<file path="src/rtl/sqrt32_sched.sv">
// Round-robin front end sharing one combinational sqrt32 among NREQ requesters.
// Latency: accept to o_rsp_valid = SETTLE+2 cycles; one result per SETTLE+3 cycles at best.
// Backpressure: o_rsp_valid holds until i_rsp_ready; no new operand is granted meanwhile.
//
// Ports:
//   i_clk, i_reset   clock, synchronous active-high reset
//   i_req_valid      per-requester operand valid (NREQ bits)
//   i_req_data       operand i at [32*i+31:32*i]
//   o_req_ready      one-hot grant, combinational, only in IDLE
//   o_sq_p           registered operand driven into sqrt32
//   i_sq_u           root returned by sqrt32
//   o_rsp_valid/i_rsp_ready/o_rsp_id/o_rsp_root   result handshake, id tag and root
//   o_busy           high whenever the scheduler is not IDLE
module sqrt32_sched #(
  parameter int NREQ   = 4,
  parameter int IDW    = 2,
  parameter int SETTLE = 32
) (
  input  logic                 i_clk,
  input  logic                 i_reset,
  input  logic [NREQ-1:0]      i_req_valid,
  input  logic [32*NREQ-1:0]   i_req_data,
  output logic [NREQ-1:0]      o_req_ready,
  output logic [31:0]          o_sq_p,
  input  logic [15:0]          i_sq_u,
  output logic                 o_rsp_valid,
  input  logic                 i_rsp_ready,
  output logic [IDW-1:0]       o_rsp_id,
  output logic [15:0]          o_rsp_root,
  output logic                 o_busy
);

  localparam int CW = $clog2(SETTLE) + 1;

  typedef enum logic [1:0] {
    S_IDLE = 2'd0,
    S_WAIT = 2'd1,
    S_CAPT = 2'd2,
    S_RESP = 2'd3
  } state_t;

  state_t          r_state;
  state_t          w_next;
  logic [IDW-1:0]  r_rr_ptr;
  logic [IDW-1:0]  r_tag;
  logic [CW-1:0]   r_cnt;
  logic [31:0]     r_sq_p;
  logic [IDW-1:0]  r_rsp_id;
  logic [15:0]     r_rsp_root;

  logic            w_found_hi;
  logic [IDW-1:0]  w_gnt_hi;
  logic [IDW-1:0]  w_gnt_lo;
  logic [IDW-1:0]  w_gnt;
  logic            w_any;
  logic            w_accept;
  logic            w_settled;

  // Round-robin search split into two priority scans: the lowest valid index
  // at or above r_rr_ptr wins, otherwise the lowest valid index overall.
  // Scanning downwards lets the last hit be the lowest index.
  always_comb begin
    w_found_hi = 1'b0;
    w_gnt_hi   = '0;
    w_gnt_lo   = '0;
    for (int j = NREQ - 1; j >= 0; j--) begin
      if (i_req_valid[j]) begin
        w_gnt_lo = IDW'(j);
        if (IDW'(j) >= r_rr_ptr) begin
          w_found_hi = 1'b1;
          w_gnt_hi   = IDW'(j);
        end
      end
    end
  end

  assign w_gnt     = w_found_hi ? w_gnt_hi : w_gnt_lo;
  assign w_any     = |i_req_valid;
  assign w_settled = (r_cnt == CW'(SETTLE - 1));

  // State register
  always_ff @(posedge i_clk) begin
    if (i_reset) begin
      r_state <= S_IDLE;
    end else begin
      r_state <= w_next;
    end
  end

  // Next-state logic
  always_comb begin
    w_next = r_state;
    case (r_state)
      S_IDLE:  if (w_any)       w_next = S_WAIT;
      S_WAIT:  if (w_settled)   w_next = S_CAPT;
      S_CAPT:                   w_next = S_RESP;
      S_RESP:  if (i_rsp_ready) w_next = S_IDLE;
      default:                  w_next = S_IDLE;
    endcase
  end

  // State-decoded outputs
  always_comb begin
    o_req_ready = '0;
    w_accept    = 1'b0;
    o_busy      = (r_state != S_IDLE);
    o_rsp_valid = (r_state == S_RESP);
    if (r_state == S_IDLE && w_any) begin
      o_req_ready[w_gnt] = 1'b1;
      w_accept           = 1'b1;
    end
  end

  // Datapath: operand hold, settle counter, result capture.
  // o_sq_p is deliberately left at the last operand after capture so the
  // sqrt32 inputs only toggle on a new accept.
  always_ff @(posedge i_clk) begin
    if (i_reset) begin
      r_rr_ptr   <= '0;
      r_tag      <= '0;
      r_cnt      <= '0;
      r_sq_p     <= '0;
      r_rsp_id   <= '0;
      r_rsp_root <= '0;
    end else begin
      if (w_accept) begin
        r_sq_p   <= i_req_data[32*w_gnt +: 32];
        r_tag    <= w_gnt;
        r_rr_ptr <= (w_gnt == IDW'(NREQ - 1)) ? '0 : w_gnt + 1'b1;
        r_cnt    <= '0;
      end
      if (r_state == S_WAIT) begin
        r_cnt <= r_cnt + 1'b1;
      end
      if (r_state == S_CAPT) begin
        r_rsp_root <= i_sq_u;
        r_rsp_id   <= r_tag;
      end
    end
  end

  assign o_sq_p     = r_sq_p;
  assign o_rsp_id   = r_rsp_id;
  assign o_rsp_root = r_rsp_root;

endmodule

</file>
<file path="config.mk">
export PLATFORM = asap7
export DESIGN_NAME = sqrt32_sched
export DESIGN_NICKNAME = d
export VERILOG_FILES = /design/src/rtl/sqrt32_sched.sv
export SDC_FILE = /design/constraint.sdc
export NUM_CORES = 1
export LEC_CHECK = 0
export BUFFER_PORTS_ARGS = -buffer_cell BUFx2_ASAP7_75t_R
export CELL_PAD_IN_SITES_DETAIL_PLACEMENT = 1
export CELL_PAD_IN_SITES_GLOBAL_PLACEMENT = 1
export CORE_UTILIZATION = 38
export CORNER = BC
export DETAILED_ROUTE_END_ITERATION = 6
export HOLD_SLACK_MARGIN = 12.0
export PLACE_DENSITY = 0.9
export SKIP_LAST_GASP = 1
export SLEW_MARGIN = 20
export SYNTH_ARGS = -nofsm -noshare
export SYNTH_HDL_FRONTEND = slang
export SYNTH_SLANG_ARGS = --single-unit
</file>
<file path="constraint.sdc">
# times in ps, capacitances in fF
create_clock -name i_clk -period 520 [get_ports i_clk]
set_clock_uncertainty 5 [all_clocks]
set_input_delay 26 -clock i_clk [delete_from_list [all_inputs] [get_ports i_clk]]
set_output_delay 26 -clock i_clk [all_outputs]
set_load 1 [all_outputs]
</file>
# After elaboration in Yosys (flattened, before gate mapping)
# Cells that the tools add are included.
# op_classes
mux	29
add_sub_neg	2
order_cmp	5
shift	1
n_reduce_logical	7
eq_ne	8
# ops
cell	n
$shiftx A128 B8 Y32	1
$mux W2	15
$mux W6	2
$mux W1	9
$pmux W2 S4	1
$add A6 B1 Y6 const B	1
$eq A2 B2 Y1 const B	3
$eq A6 B5 Y1 const B	1
$ge A1 B2 Y1 const A	2
$mux W4	1
$ne A2 B2 Y1 const B	2
$reduce_bool A2 Y1	2
$reduce_or A4 Y1	1
$lt A2 B3 Y1 const B	1
$reduce_and A3 Y1	1
$add A2 B1 Y2 const B	1
$demux W1 S2	1
$eq A2 B1 Y1 const B	1
$ge A2 B1 Y1 const B	1
$ge A2 B2 Y1 const A	1
$logic_and A1 B1 Y1	2
$logic_not A2 Y1	1
$ne A2 B1 Y1 const B	1
# word_totals
inputBits	151
regBits	62
output_inout_bits	56
word_cells	59

# Longest topological paths before layout
# Gate-level depths: netlist of run 1.
# logic_depth
ltp_word	13
ltp_mapped	8
ltp_nobuf	6

# Worst setup path after synthesis of run 1
# No wires, ideal clock.
# synth_path
kind	reg-to-reg
startpoint	reg r_rr_ptr[1]
endpoint	reg r_sq_p[10], in the netlist o_sq_p[10]
arrival_time_ps	193.8
path_stages_with_launch	9
synth_period_minus_slack_ps	208.9
slack_ps	311.1
setup_time_ps	10.1
required_ps	504.9
n_path_buf	2
cell_sequence	DFFHQNx1 -> INVx1 -> AO21x1 -> AO221x1 -> BUFx6f -> BUFx12f -> AND2x4 -> OR3x1 -> OA211x2
# synth_via
elab_chain_cells	9
word_cells_on_any_way	17
cone_classes	order compare (3); shift (1); mux (13)
# synth_lines
element	line_no	rtl
from (decl)	44	logic [IDW-1:0] r_rr_ptr;
from (signal assigned)	129	r_rr_ptr <= (w_gnt == IDW'(NREQ - 1)) ? '0 : w_gnt + 1'b1;
$ge A2 B2 Y1	69	if (IDW'(j) >= r_rr_ptr) begin
$mux W2 / $mux W1 (equally long branches)	69	
$mux W2 / $mux W1 (equally long branches)	67	if (i_req_valid[j]) begin
$mux W2 / $mux W1 (equally long branches)	69	
$mux W2 / $mux W1 (equally long branches)	67	
$mux W2 / $mux W1 (equally long branches)	69	
$mux W2 / $mux W1 (equally long branches)	67	
$mux W2 *	77	assign w_gnt = w_found_hi ? w_gnt_hi : w_gnt_lo;
$shiftx A128 B8 Y32 *	127	r_sq_p <= i_req_data[32*w_gnt +: 32];
to (signal assigned)	127	
to (decl)	47	logic [31:0] r_sq_p;
# Mark *: on every way between the ends. The rest lies on a longest branch, timed or not.
# A chain may end at the register's enable or synchronous reset.

# Final worst setup path of run 1
# layout_path
startpoint	reg r_rr_ptr[1]
endpoint	out o_req_ready[3]
# layout_via
elab_chain_cells	13
word_cells_on_any_way	22
cone_classes	order compare (5); mux (16); reduce/logical (1)
# layout_lines
element	line_no	rtl
$ge A2 B2 Y1	69	
$mux W2 / $mux W1 (equally long branches)	69	
$mux W2 / $mux W1 (equally long branches)	67	
$mux W2 / $mux W1 (equally long branches)	69	
$mux W2 / $mux W1 (equally long branches)	67	
$mux W2 / $mux W1 (equally long branches)	69	
$mux W2 / $mux W1 (equally long branches)	67	
$mux W2 *	77	
$lt A2 B3 Y1 (implied by the code) / $ge A2 B1 Y1 (equally long branches)	109	o_req_ready[w_gnt] = 1'b1;
$logic_and A1 B1 Y1 (implied by the code)	109	
$mux W1 (implied by the code)	109	
$demux W1 S2 *	109	
$mux W4 *	108	if (r_state == S_IDLE && w_any) begin
to (decl)	23	output logic [NREQ-1:0] o_req_ready,
# Marked as above.

==> results.yml, run 1 <==
cells_and_area:
  drive_above_1_share_pct: 65.4
  area_growth_pct: 40.1
  fillers: 1156
  nNetsFinal: 895
  multiInputGateArea_um2: 31.5
  diodes: 0
  post-route-util_pct: 54.6
  seq_area_um2: 18.1
critical_path:
  r2r_setup_slack_ps: 204
  crit_chain: "INVx1, AO21x1, AO221x1, OR3x1, INVx1, BUFx2"
  cpMostUsedCell: "INVx1"
  crit_buf_inv: 3
  crit_path_end_kind: "primary output"
  path_max_fanout: 35
  required_ps: 489
  worstReg2RegEnd: "o_sq_p[7]"
  slowest_delay_ps: 79
  crit_type: "flip-flop to primary output"
  cp.arrival_ps: 291
  crit_path_start_kind: "flip-flop"
  crit_slowest_cell: "AO221x1"
  rr_startpoint: "r_rr_ptr[1]"
  r2r_cells: 7
  cp.depth: 6
  crit_family: "compound AO/OA/AOI/OAI gates"
global_routing:
  track_usage_pct: 10.9
  grt_pass1_wl_um: 2750
  grt_max_degree: 70
  grt_pass1_vias: 5486
  grt-ovfl-total: 0
synthesis:
  synth_top_area_share_pct: 32.5
  yosysMostFrequentCell: "AND2x2"
  yosysWarnings: 1
  netlist_top_cells_count: "AND2x2 (93), INVx1 (67), DFFHQNx1 (62)"
  synth_seq_cells: 62
  synth_flop_cell: "DFFHQNx1"
  synth_area_um2: 55.7
  syn_avg_cell_area_um2: 0.113
  ys_types: 25
  synthTopCellsByArea: "DFFHQNx1 (32%), AND2x2 (15%), OA211x2 (11%)"
  async_reset_ff_share_pct: 0
  ys_seq_area_share_pct: 32.5
  postSynthCellCount: 492
  syn_nets: 643
  synth_top_area_cell: "DFFHQNx1"
pwr:
  power.density_nw_per_um2: 8930
  vdd_drop_max_mv: 2.17
  finalPower_mw: 0.697
  leakagePower_nw: 50.9
die:
  core_area_um2: 143
  die_y_um: 14.1
  die_w_um: 14.1
  core.rowCount: 44
  num_io_pins: 207
  dieArea_um2: 199
  initial_utilization_pct: 38.9
cts:
  clkSinkCount: 62
  cts_root_buffer: "BUFx4"
  post-cts-setup-buffer-count: 0
  cts_tree: "built"
  clk_pin_slew_ps: 16
  htree_levels: 3
  clock_latency_ps: 45
  clock_path_buffers: 2
  cts_buffers: 9
  post_cts_resized: 0
placement:
  gp_congestion: 0.563
  io_buffers: 206
  hpwlAfterDp_um: 1230
  preCtsSetupSlack_ps: 203
sta:
  holdWs_ps: 15.6
  finalSetupViolCount: 0
  clock.fmax_mhz: 3100
  rsz0062_at_grt: "false"
  slew_viol_final: 0
  final.setup.tns_ps: 0
  relSlewSlack_pct: 40.8
  fin_crit_sh_pct: 62.0
  worst_slew_pin_slew_ps: 189
  layout_setup_ws_ps: 198
  finalCriticalPeriod_ps: 322
  hold_viol: 0
detailed_routing:
  ant_nets: 0
  post-route-drc-count: 0
  drt_iter0_drc: 81
  drt_wl_total_um: 1780
  vias: 5350
  first_pass_iters: 4
  wl_per_cell_um: 2.13
  avgViaCountPerCell: 6.40
min_path:
  whs_endpoint: "r_cnt[4]"
  min-delay-start: "i_reset"
  hold_depth: 5
  hp-class: "input port to flip-flop"
run:
  maxCapViolations: 0
run_status:
  outcome: "completed"
[worst min-delay path: stages]
cell	delay, ps
BUFx2	10
BUFx2	11
BUFx2	15
OR3x1	11
INVx1	5
[worst max path at each step]
stage,startpoint,end,slack (ps)
6_report,r_rr_ptr[1],o_req_ready[3],198
3_3_place_gp,r_rr_ptr[1],o_sq_p[16],212
5_1_grt,r_rr_ptr[1],o_req_ready[3],183
2_1_floorplan,r_rr_ptr[1],o_sq_p[10],311
3_5_place_dp,r_rr_ptr[1],o_sq_p[8],203
4_1_cts,r_state[0],o_req_ready[2],197
[routing by layer]
metal  routed length, um  track usage, %  vias to the layer above
M7                     0               0                        -
M6                     0               0                        0
M5                   100            3.80                        0
M4                   229            6.17                      112
M3                   854            22.5                      369
M2                   595            20.7                     2724
M1                     -               -                     2145
[cell families (layout without fill, tap and decap cells)]
family / Yosys count / in the layout / synth area share [%]
and+or+nand+nor: 162 / 162 / 26.3
AOI/OAI and AO/OA: 161 / 161 / 29.9
buffers and inverters: 106 / 362 / 11.0
DFF: 62 / 62 / 32.5
xor gates and xnor gates: 1 / 1 / 0.288
[report_power, final]
part	switching (mW)	internal, mW
Combinational	0.121	0.161
Clock	0.0684	0.117
Sequential	0.0119	0.219
[state kept, by name, indices dropped and copies added, names as in the netlist]
register,cells
r_tag,2
r_cnt,6
o_sq_p,32
o_rsp_root,16
r_state,2
o_rsp_id,2
r_rr_ptr,2
[timing repair]
action,4_1_cts,5_1_grt
hold endpoints to repair,58,0
hold buffers,69,0
setup endpoints to repair,0,0
[cell type report]
cell class | count | area share, %
repair buffers | 280 | 26.5
flip-flops and latches | 62 | 23.2
clock buffers | 15 | 2.99
well taps | 88 | 3.29
multi-input cells | 324 | 40.3
inverters | 67 | 3.75
[cells in the final DEF, fill, tap and decap left out, drive strengths merged]
| cell type | count |
|---|---|
| NAND2 | 7 |
| OAI21 | 1 |
| NAND3 | 1 |
| DFFHQN | 62 |
| OAI22 | 2 |
| AO221 | 1 |
| AND2 | 99 |
| OR3 | 37 |
| AOI221 | 1 |
| AOI21 | 6 |
| BUF | 295 |
| OR2 | 3 |
| XNOR2 | 1 |
| INV | 67 |
| OR4 | 3 |
| OA21 | 39 |
| AND3 | 4 |
| AND4 | 1 |
| AO21 | 59 |
| NOR2 | 7 |
| OA211 | 52 |
[through the flow]
| step | cells | instance area [um2] |
|---|---|---|
| detailed placement | 752 | 70.7 |
| floorplan | 492 | 55.7 |
| CTS | 836 | 78.1 |
| finish | 836 | 78.1 |
| global placement | 750 | 70.3 |
| global route | 836 | 78.1 |
(Power assumes the default switching activity.)
==> inputs of run 2 (changes only) <==
--- a/config.mk
+++ b/config.mk
@@ -8,11 +8,11 @@
 export BUFFER_PORTS_ARGS = -buffer_cell BUFx2_ASAP7_75t_R
 export CELL_PAD_IN_SITES_DETAIL_PLACEMENT = 1
 export CELL_PAD_IN_SITES_GLOBAL_PLACEMENT = 1
-export CORE_UTILIZATION = 38
+export CORE_UTILIZATION = 32
 export CORNER = BC
 export DETAILED_ROUTE_END_ITERATION = 6
 export HOLD_SLACK_MARGIN = 12.0
-export PLACE_DENSITY = 0.9
+export PLACE_DENSITY = 0.81
 export SKIP_LAST_GASP = 1
 export SLEW_MARGIN = 20
 export SYNTH_ARGS = -nofsm -noshare
==> constraint.sdc (replaced) <==
# times in ps, capacitances in fF
create_clock -name i_clk -period 270 [get_ports i_clk]
set_clock_uncertainty 5 [all_clocks]
set_input_delay 13.5 -clock i_clk [delete_from_list [all_inputs] [get_ports i_clk]]
set_output_delay 13.5 -clock i_clk [all_outputs]
set_load 1 [all_outputs]
==> run 2 against run 1 <==
Against the previous run:
- the run now ends with setup timing unresolved
- critical path depth rose by 3
- worst hold slack got worse by 0.22 ps
- utilization fell by 3.8 points
- final area rose by 11%
- via count rose by 13%
- critical endpoint is now o_sq_p[12]
- highest routed layer unchanged
==> results.yml, run 2 (synthesized netlist as in run 1, its figures left out) <==
die:
  dieArea_um2: 231
  die_w_um: 15.2
  initial_utilization_pct: 32.8
  core.rowCount: 48
  core_area_um2: 170
  num_io_pins: 207
  die_y_um: 15.2
global_routing:
  track_usage_pct: 10.7
  grt_pass1_wl_um: 3090
  grt_pass1_vias: 6225
  grt-ovfl-total: 0
  grt_max_degree: 57
placement:
  placed_area_um2: 71.4
  preCtsSetupSlack_ps: 37.5
  gp_congestion: 0.544
  post-place-cells: 766
  io_buffers: 206
  hpwlAfterDp_um: 1300
cts:
  cts_tree: "built"
  cts_root_buffer: "BUFx4"
  clock_latency_ps: 46
  holdBufCountCts: 160
  clkSinkCount: 62
  cts_buffers: 9
  clk_pin_slew_ps: 16
  post-cts-setup-buffer-count: 0
  htree_levels: 3
  clock_path_buffers: 2
  post_cts_resized: 0
pwr:
  power.internal_mw: 0.912
  power.density_nw_per_um2: 15400
  net-switching-power_mw: 0.421
  vdd_drop_max_mv: 3.03
  leakagePower_nw: 55.7
  switching_share_pct: 31.6
  combPwrFrac_pct: 48.4
  power_frac_seq_pct: 33.2
  p_clk_share_pct: 18.4
critical_path:
  path_max_fanout: 55
  r2r_setup_slack_ps: -0.9
  crit_type: "flip-flop to flip-flop"
  crit_path_start_kind: "flip-flop"
  crit_slowest_cell: "DFFHQNx1"
  slowest_delay_ps: 46
  required_ps: 309
  crit_chain: "INVx1, AO21x1, AO221x1, BUFx6f, AND2x2, AO21x1, BUFx2, OA211x2, BUFx2"
  cp.arrival_ps: 310
  crit_path_end_kind: "flip-flop"
detailed_routing:
  ant_nets: 0
  vias: 6048
  drt_wl_total_um: 2080
  post-route-drc-count: 0
  drt_iter0_drc: 90
  avgViaCountPerCell: 6.26
  wl_per_cell_um: 2.15
  first_pass_iters: 4
cells_and_area:
  final_common_cell: "BUFx2"
  area_growth_pct: 54.9
  diodes: 0
  post-route-util_pct: 50.8
  layout_common_cells: "BUFx2 (392), AND2x2 (93), INVx1 (67)"
  drive_above_1_share_pct: 70.2
  largest_reg_flops: 32
  final_cells: 966
  design_area_um2: 86.3
  fillers: 1361
  nNetsFinal: 1016
sta:
  relSlewSlack_pct: 67.1
  fin_crit_sh_pct: 100
  finalCriticalPeriod_ps: 271
  clock.fmax_mhz: 3690
  worst_slew_pin_slew_ps: 105
  hold_viol: 0
  slew_viol_final: 0
  layout_setup_ws_ps: -0.945
  finalSetupViolCount: 1
run_status:
  outcome: "finished with violations"
  failed_checks: "setup timing"
min_path:
  hp-class: "input port to flip-flop"
run:
  maxCapViolations: 0
[run 2: cell types whose count changed in the layout (fill, tap and decap cells not counted)]
cell	before	now
BUFx24	2	0
INVx3	0	3
BUFx3	3	9
BUFx6f	1	2
BUFx2	276	392
BUFx12	2	0
[run 2: layer usage]
| layer | routed length (um) | global-route usage, % | part of all wire (%) |
|---|---|---|---|
| M7 | 0 | 0 | 0 |
| M6 | 0 | 0 | 0 |
| M5 | 112 | 3.99 | 5.4 |
| M4 | 264 | 5.74 | 13 |
| M3 | 1050 | 22.8 | 50 |
| M2 | 657 | 19.3 | 32 |
[run 2: path summary, 6_finish.rpt]
| check | endpoint | from | cells after the start |
|---|---|---|---|
| setup / recovery | o_sq_p[12] | r_rr_ptr[1] | 9 |
| hold / removal | r_state[1] | i_rsp_ready | 6 |
| setup reg to reg | o_sq_p[12] | r_rr_ptr[1] | 9 |
| hold reg to reg | r_tag[1] | r_tag[1] | 2 |
[run 2: final cells by class]
type | instances | area [um2] | area share (%)
clock inverter | 3 | 0.219 | 0.253
sequential | 62 | 18.1 | 20.9
multi-input combinational | 324 | 31.5 | 36.5
clock buffer | 13 | 1.30 | 1.50
timing repair buffer | 401 | 29.5 | 34.2
inverter | 67 | 2.93 | 3.40
tap | 96 | 2.80 | 3.24
[run 2: critical path: cells and delay by family (launching register included)]
| kind | cells | cell delay, ps |
|---|---|---|
| compound gates | 4 | 88 |
| buf+inv | 4 | 66 |
| flops | 1 | 46 |
| simple gates | 1 | 32 |
[run 2: metrics by stage]
step	setup TNS [ps]	hold WS [ps]	total power [mW]
2_1_floorplan	0	15.4	0.856
3_3_place_gp	0	29.3	0.971
3_5_place_dp	0	29.4	0.980
4_1_cts	0	-5.18	1.31
5_1_grt	-0.355	13.8	1.38
6_report	-0.945	15.4	1.33
[run 2: power groups by stage]
stage	registers (mW)	logic [mW]	clock network (mW)
2_1_floorplan	0.449	0.407	0
3_3_place_gp	0.453	0.518	0
3_5_place_dp	0.454	0.526	0
4_1_cts	0.442	0.620	0.247
5_1_grt	0.444	0.673	0.260
6_report	0.442	0.646	0.245
==> inputs of run 3 (changes only) <==
--- a/config.mk
+++ b/config.mk
@@ -13,6 +13,7 @@
 export DETAILED_ROUTE_END_ITERATION = 6
 export HOLD_SLACK_MARGIN = 12.0
 export PLACE_DENSITY = 0.81
+export SETUP_SLACK_MARGIN = 20.0
 export SKIP_LAST_GASP = 1
 export SLEW_MARGIN = 20
 export SYNTH_ARGS = -nofsm -noshare
==> run 3 against run 2 <==
Against the previous run:
- the run now ends clean
- clock power barely moved
- final area rose by 0.81%
- non-clock buffer count rose by 3
- cell count increased by 0.31%
- die area unchanged
- critical path depth unchanged
- count of clock-buffer cells in the layout did not move
- register-to-register slack better by 20 ps
- sequential power about the same
- largest power group unchanged
==> results.yml, run 3 (synthesized netlist as in run 1, its figures left out) <==
critical_path:
  path_max_fanout: 28
  crit_type: "flip-flop to flip-flop"
  required_ps: 309
  rr_startpoint: "r_rr_ptr[1]"
  r2r_cells: 9
  crit_path_start_kind: "flip-flop"
  r2r_setup_slack_ps: 19
  worstReg2RegEnd: "o_sq_p[12]"
  crit_path_end_kind: "flip-flop"
  cp.arrival_ps: 290
detailed_routing:
  post-route-drc-count: 0
  wl_per_cell_um: 2.21
  wl_m3_um: 1090
  drt_iter0_drc: 80
  wl_m4_um: 266
  ant_nets: 0
  first_pass_iters: 4
  avgViaCountPerCell: 6.30
  vias: 6101
  drt-m2-wl_um: 674
  drt_wl_total_um: 2140
min_path:
  min-delay-start: "i_rsp_ready"
  whs_endpoint: "r_state[1]"
  hp-class: "input port to flip-flop"
  hold_depth: 6
pwr:
  power.density_nw_per_um2: 15500
  vdd_drop_max_mv: 3.12
  leakagePower_nw: 56.6
sta:
  hold_viol: 0
  slew_viol_final: 0
  clock.fmax_mhz: 3990
  finalCriticalPeriod_ps: 251
  fin_crit_sh_pct: 92.9
  rsz0062_at_grt: "true"
  worst_slew_pin_slew_ps: 90.5
  relSlewSlack_pct: 71.7
  final.setup.tns_ps: 0
  finalSetupViolCount: 0
cells_and_area:
  drive_above_1_share_pct: 70.6
  area_growth_pct: 56.2
  post-route-util_pct: 51.2
  nNetsFinal: 1019
  diodes: 0
  seq_area_um2: 18.1
  largest_reg_flops: 32
  final_common_cell: "BUFx2"
  layout_common_cells: "BUFx2 (392), AND2x2 (89), INVx1 (66)"
  multiInputGateArea_um2: 31.8
  fillers: 1358
cts:
  clock_latency_ps: 46
  cts_buffers: 9
  cts_tree: "built"
  htree_levels: 3
  clkSinkCount: 62
  clock_path_buffers: 2
  cts_root_buffer: "BUFx4"
  clk_pin_slew_ps: 16
placement:
  gp_congestion: 0.544
  hpwlAfterDp_um: 1300
  io_buffers: 206
die:
  num_io_pins: 207
  core_area_um2: 170
  dieArea_um2: 231
  die_y_um: 15.2
  die_w_um: 15.2
  initial_utilization_pct: 32.8
  core.rowCount: 48
global_routing:
  grt_pass1_vias: 6225
  grt_pass1_wl_um: 3090
  grt_max_degree: 57
  track_usage_pct: 10.7
  grt-ovfl-total: 0
run_status:
  outcome: "completed"
run:
  maxCapViolations: 0
run 3: cell types whose count changed in the layout (fill, tap and decap cells not counted), sizes merged:
cell  change
BUF       +3
run 3: timing repair:
action / CTS / global route
endpoints found under the hold margin: 59 / 6
hold buffers: 160 / 24
pin swaps: 0 / 3
gates cloned: 0 / 1
endpoints found under the setup margin: 2 / 21
gates resized for setup: 3 / 9
setup buffers: 0 / 2
run 3: critical path, stage by stage, from the launching register on:
cell      delay (ps)
DFFHQNx1          47
AND2x2            20
AO21x1            18
AO221x2           33
BUFx10            21
AND2x4            24
AO21x1            16
BUFx2             14
OA211x2           21
BUFx2             14
run 3: worst max path at each step:
stage / startpoint / endpoint / cells after the start
floorplan: r_rr_ptr[1] / o_sq_p[10] / 8
global placement: r_rr_ptr[1] / o_sq_p[8] / 7
detailed placement: r_rr_ptr[1] / o_sq_p[16] / 7
CTS: r_rr_ptr[1] / o_sq_p[12] / 9
global route: r_rr_ptr[1] / o_sq_p[12] / 9
finish: r_rr_ptr[1] / o_sq_p[12] / 9
run 3: final cells by class:
class / instances / area share [%]
Clock buffer: 13 / 1.49
Clock inverter: 3 / 0.251
Inverter: 67 / 3.38
Multi-Input combinational cell: 324 / 36.5
Sequential cell: 62 / 20.8
Tap cell: 96 / 3.22
Timing Repair Buffer: 404 / 34.4
run 3: metal layers:
metal  GRT usage (%)  vias to the layer above  part of all wire (%)
M2              19.3                     3186                    31
M1                 -                     2394                     -
M6                 0                        0                     0
M3              22.8                      404                    51
M7                 0                        -                     0
M5              3.99                        0                   5.4
M4              5.74                      117                    12
run 3: where the power goes:
group / switching (mW) / internal [mW] / leakage (nW)
Combinational: 0.273 / 0.386 / 45.5
Clock: 0.133 / 0.112 / 1.09
Sequential: 0.0205 / 0.422 / 10.0
Total: 0.426 / 0.920 / 56.6
run 3: stage by stage:
step	std cells	worst slack [ps]	area, um2	hold slack (ps)	power [mW]
after global placement	766	47.0	71.4	29.3	0.971
after floorplan	492	61.1	55.7	15.4	0.856
final	969	19.3	87.0	15.6	1.35
after CTS	942	20.8	84.6	-5.18	1.31
after global routing	969	15.7	87.0	13.8	1.39
after detailed placement	766	37.5	71.4	29.4	0.980
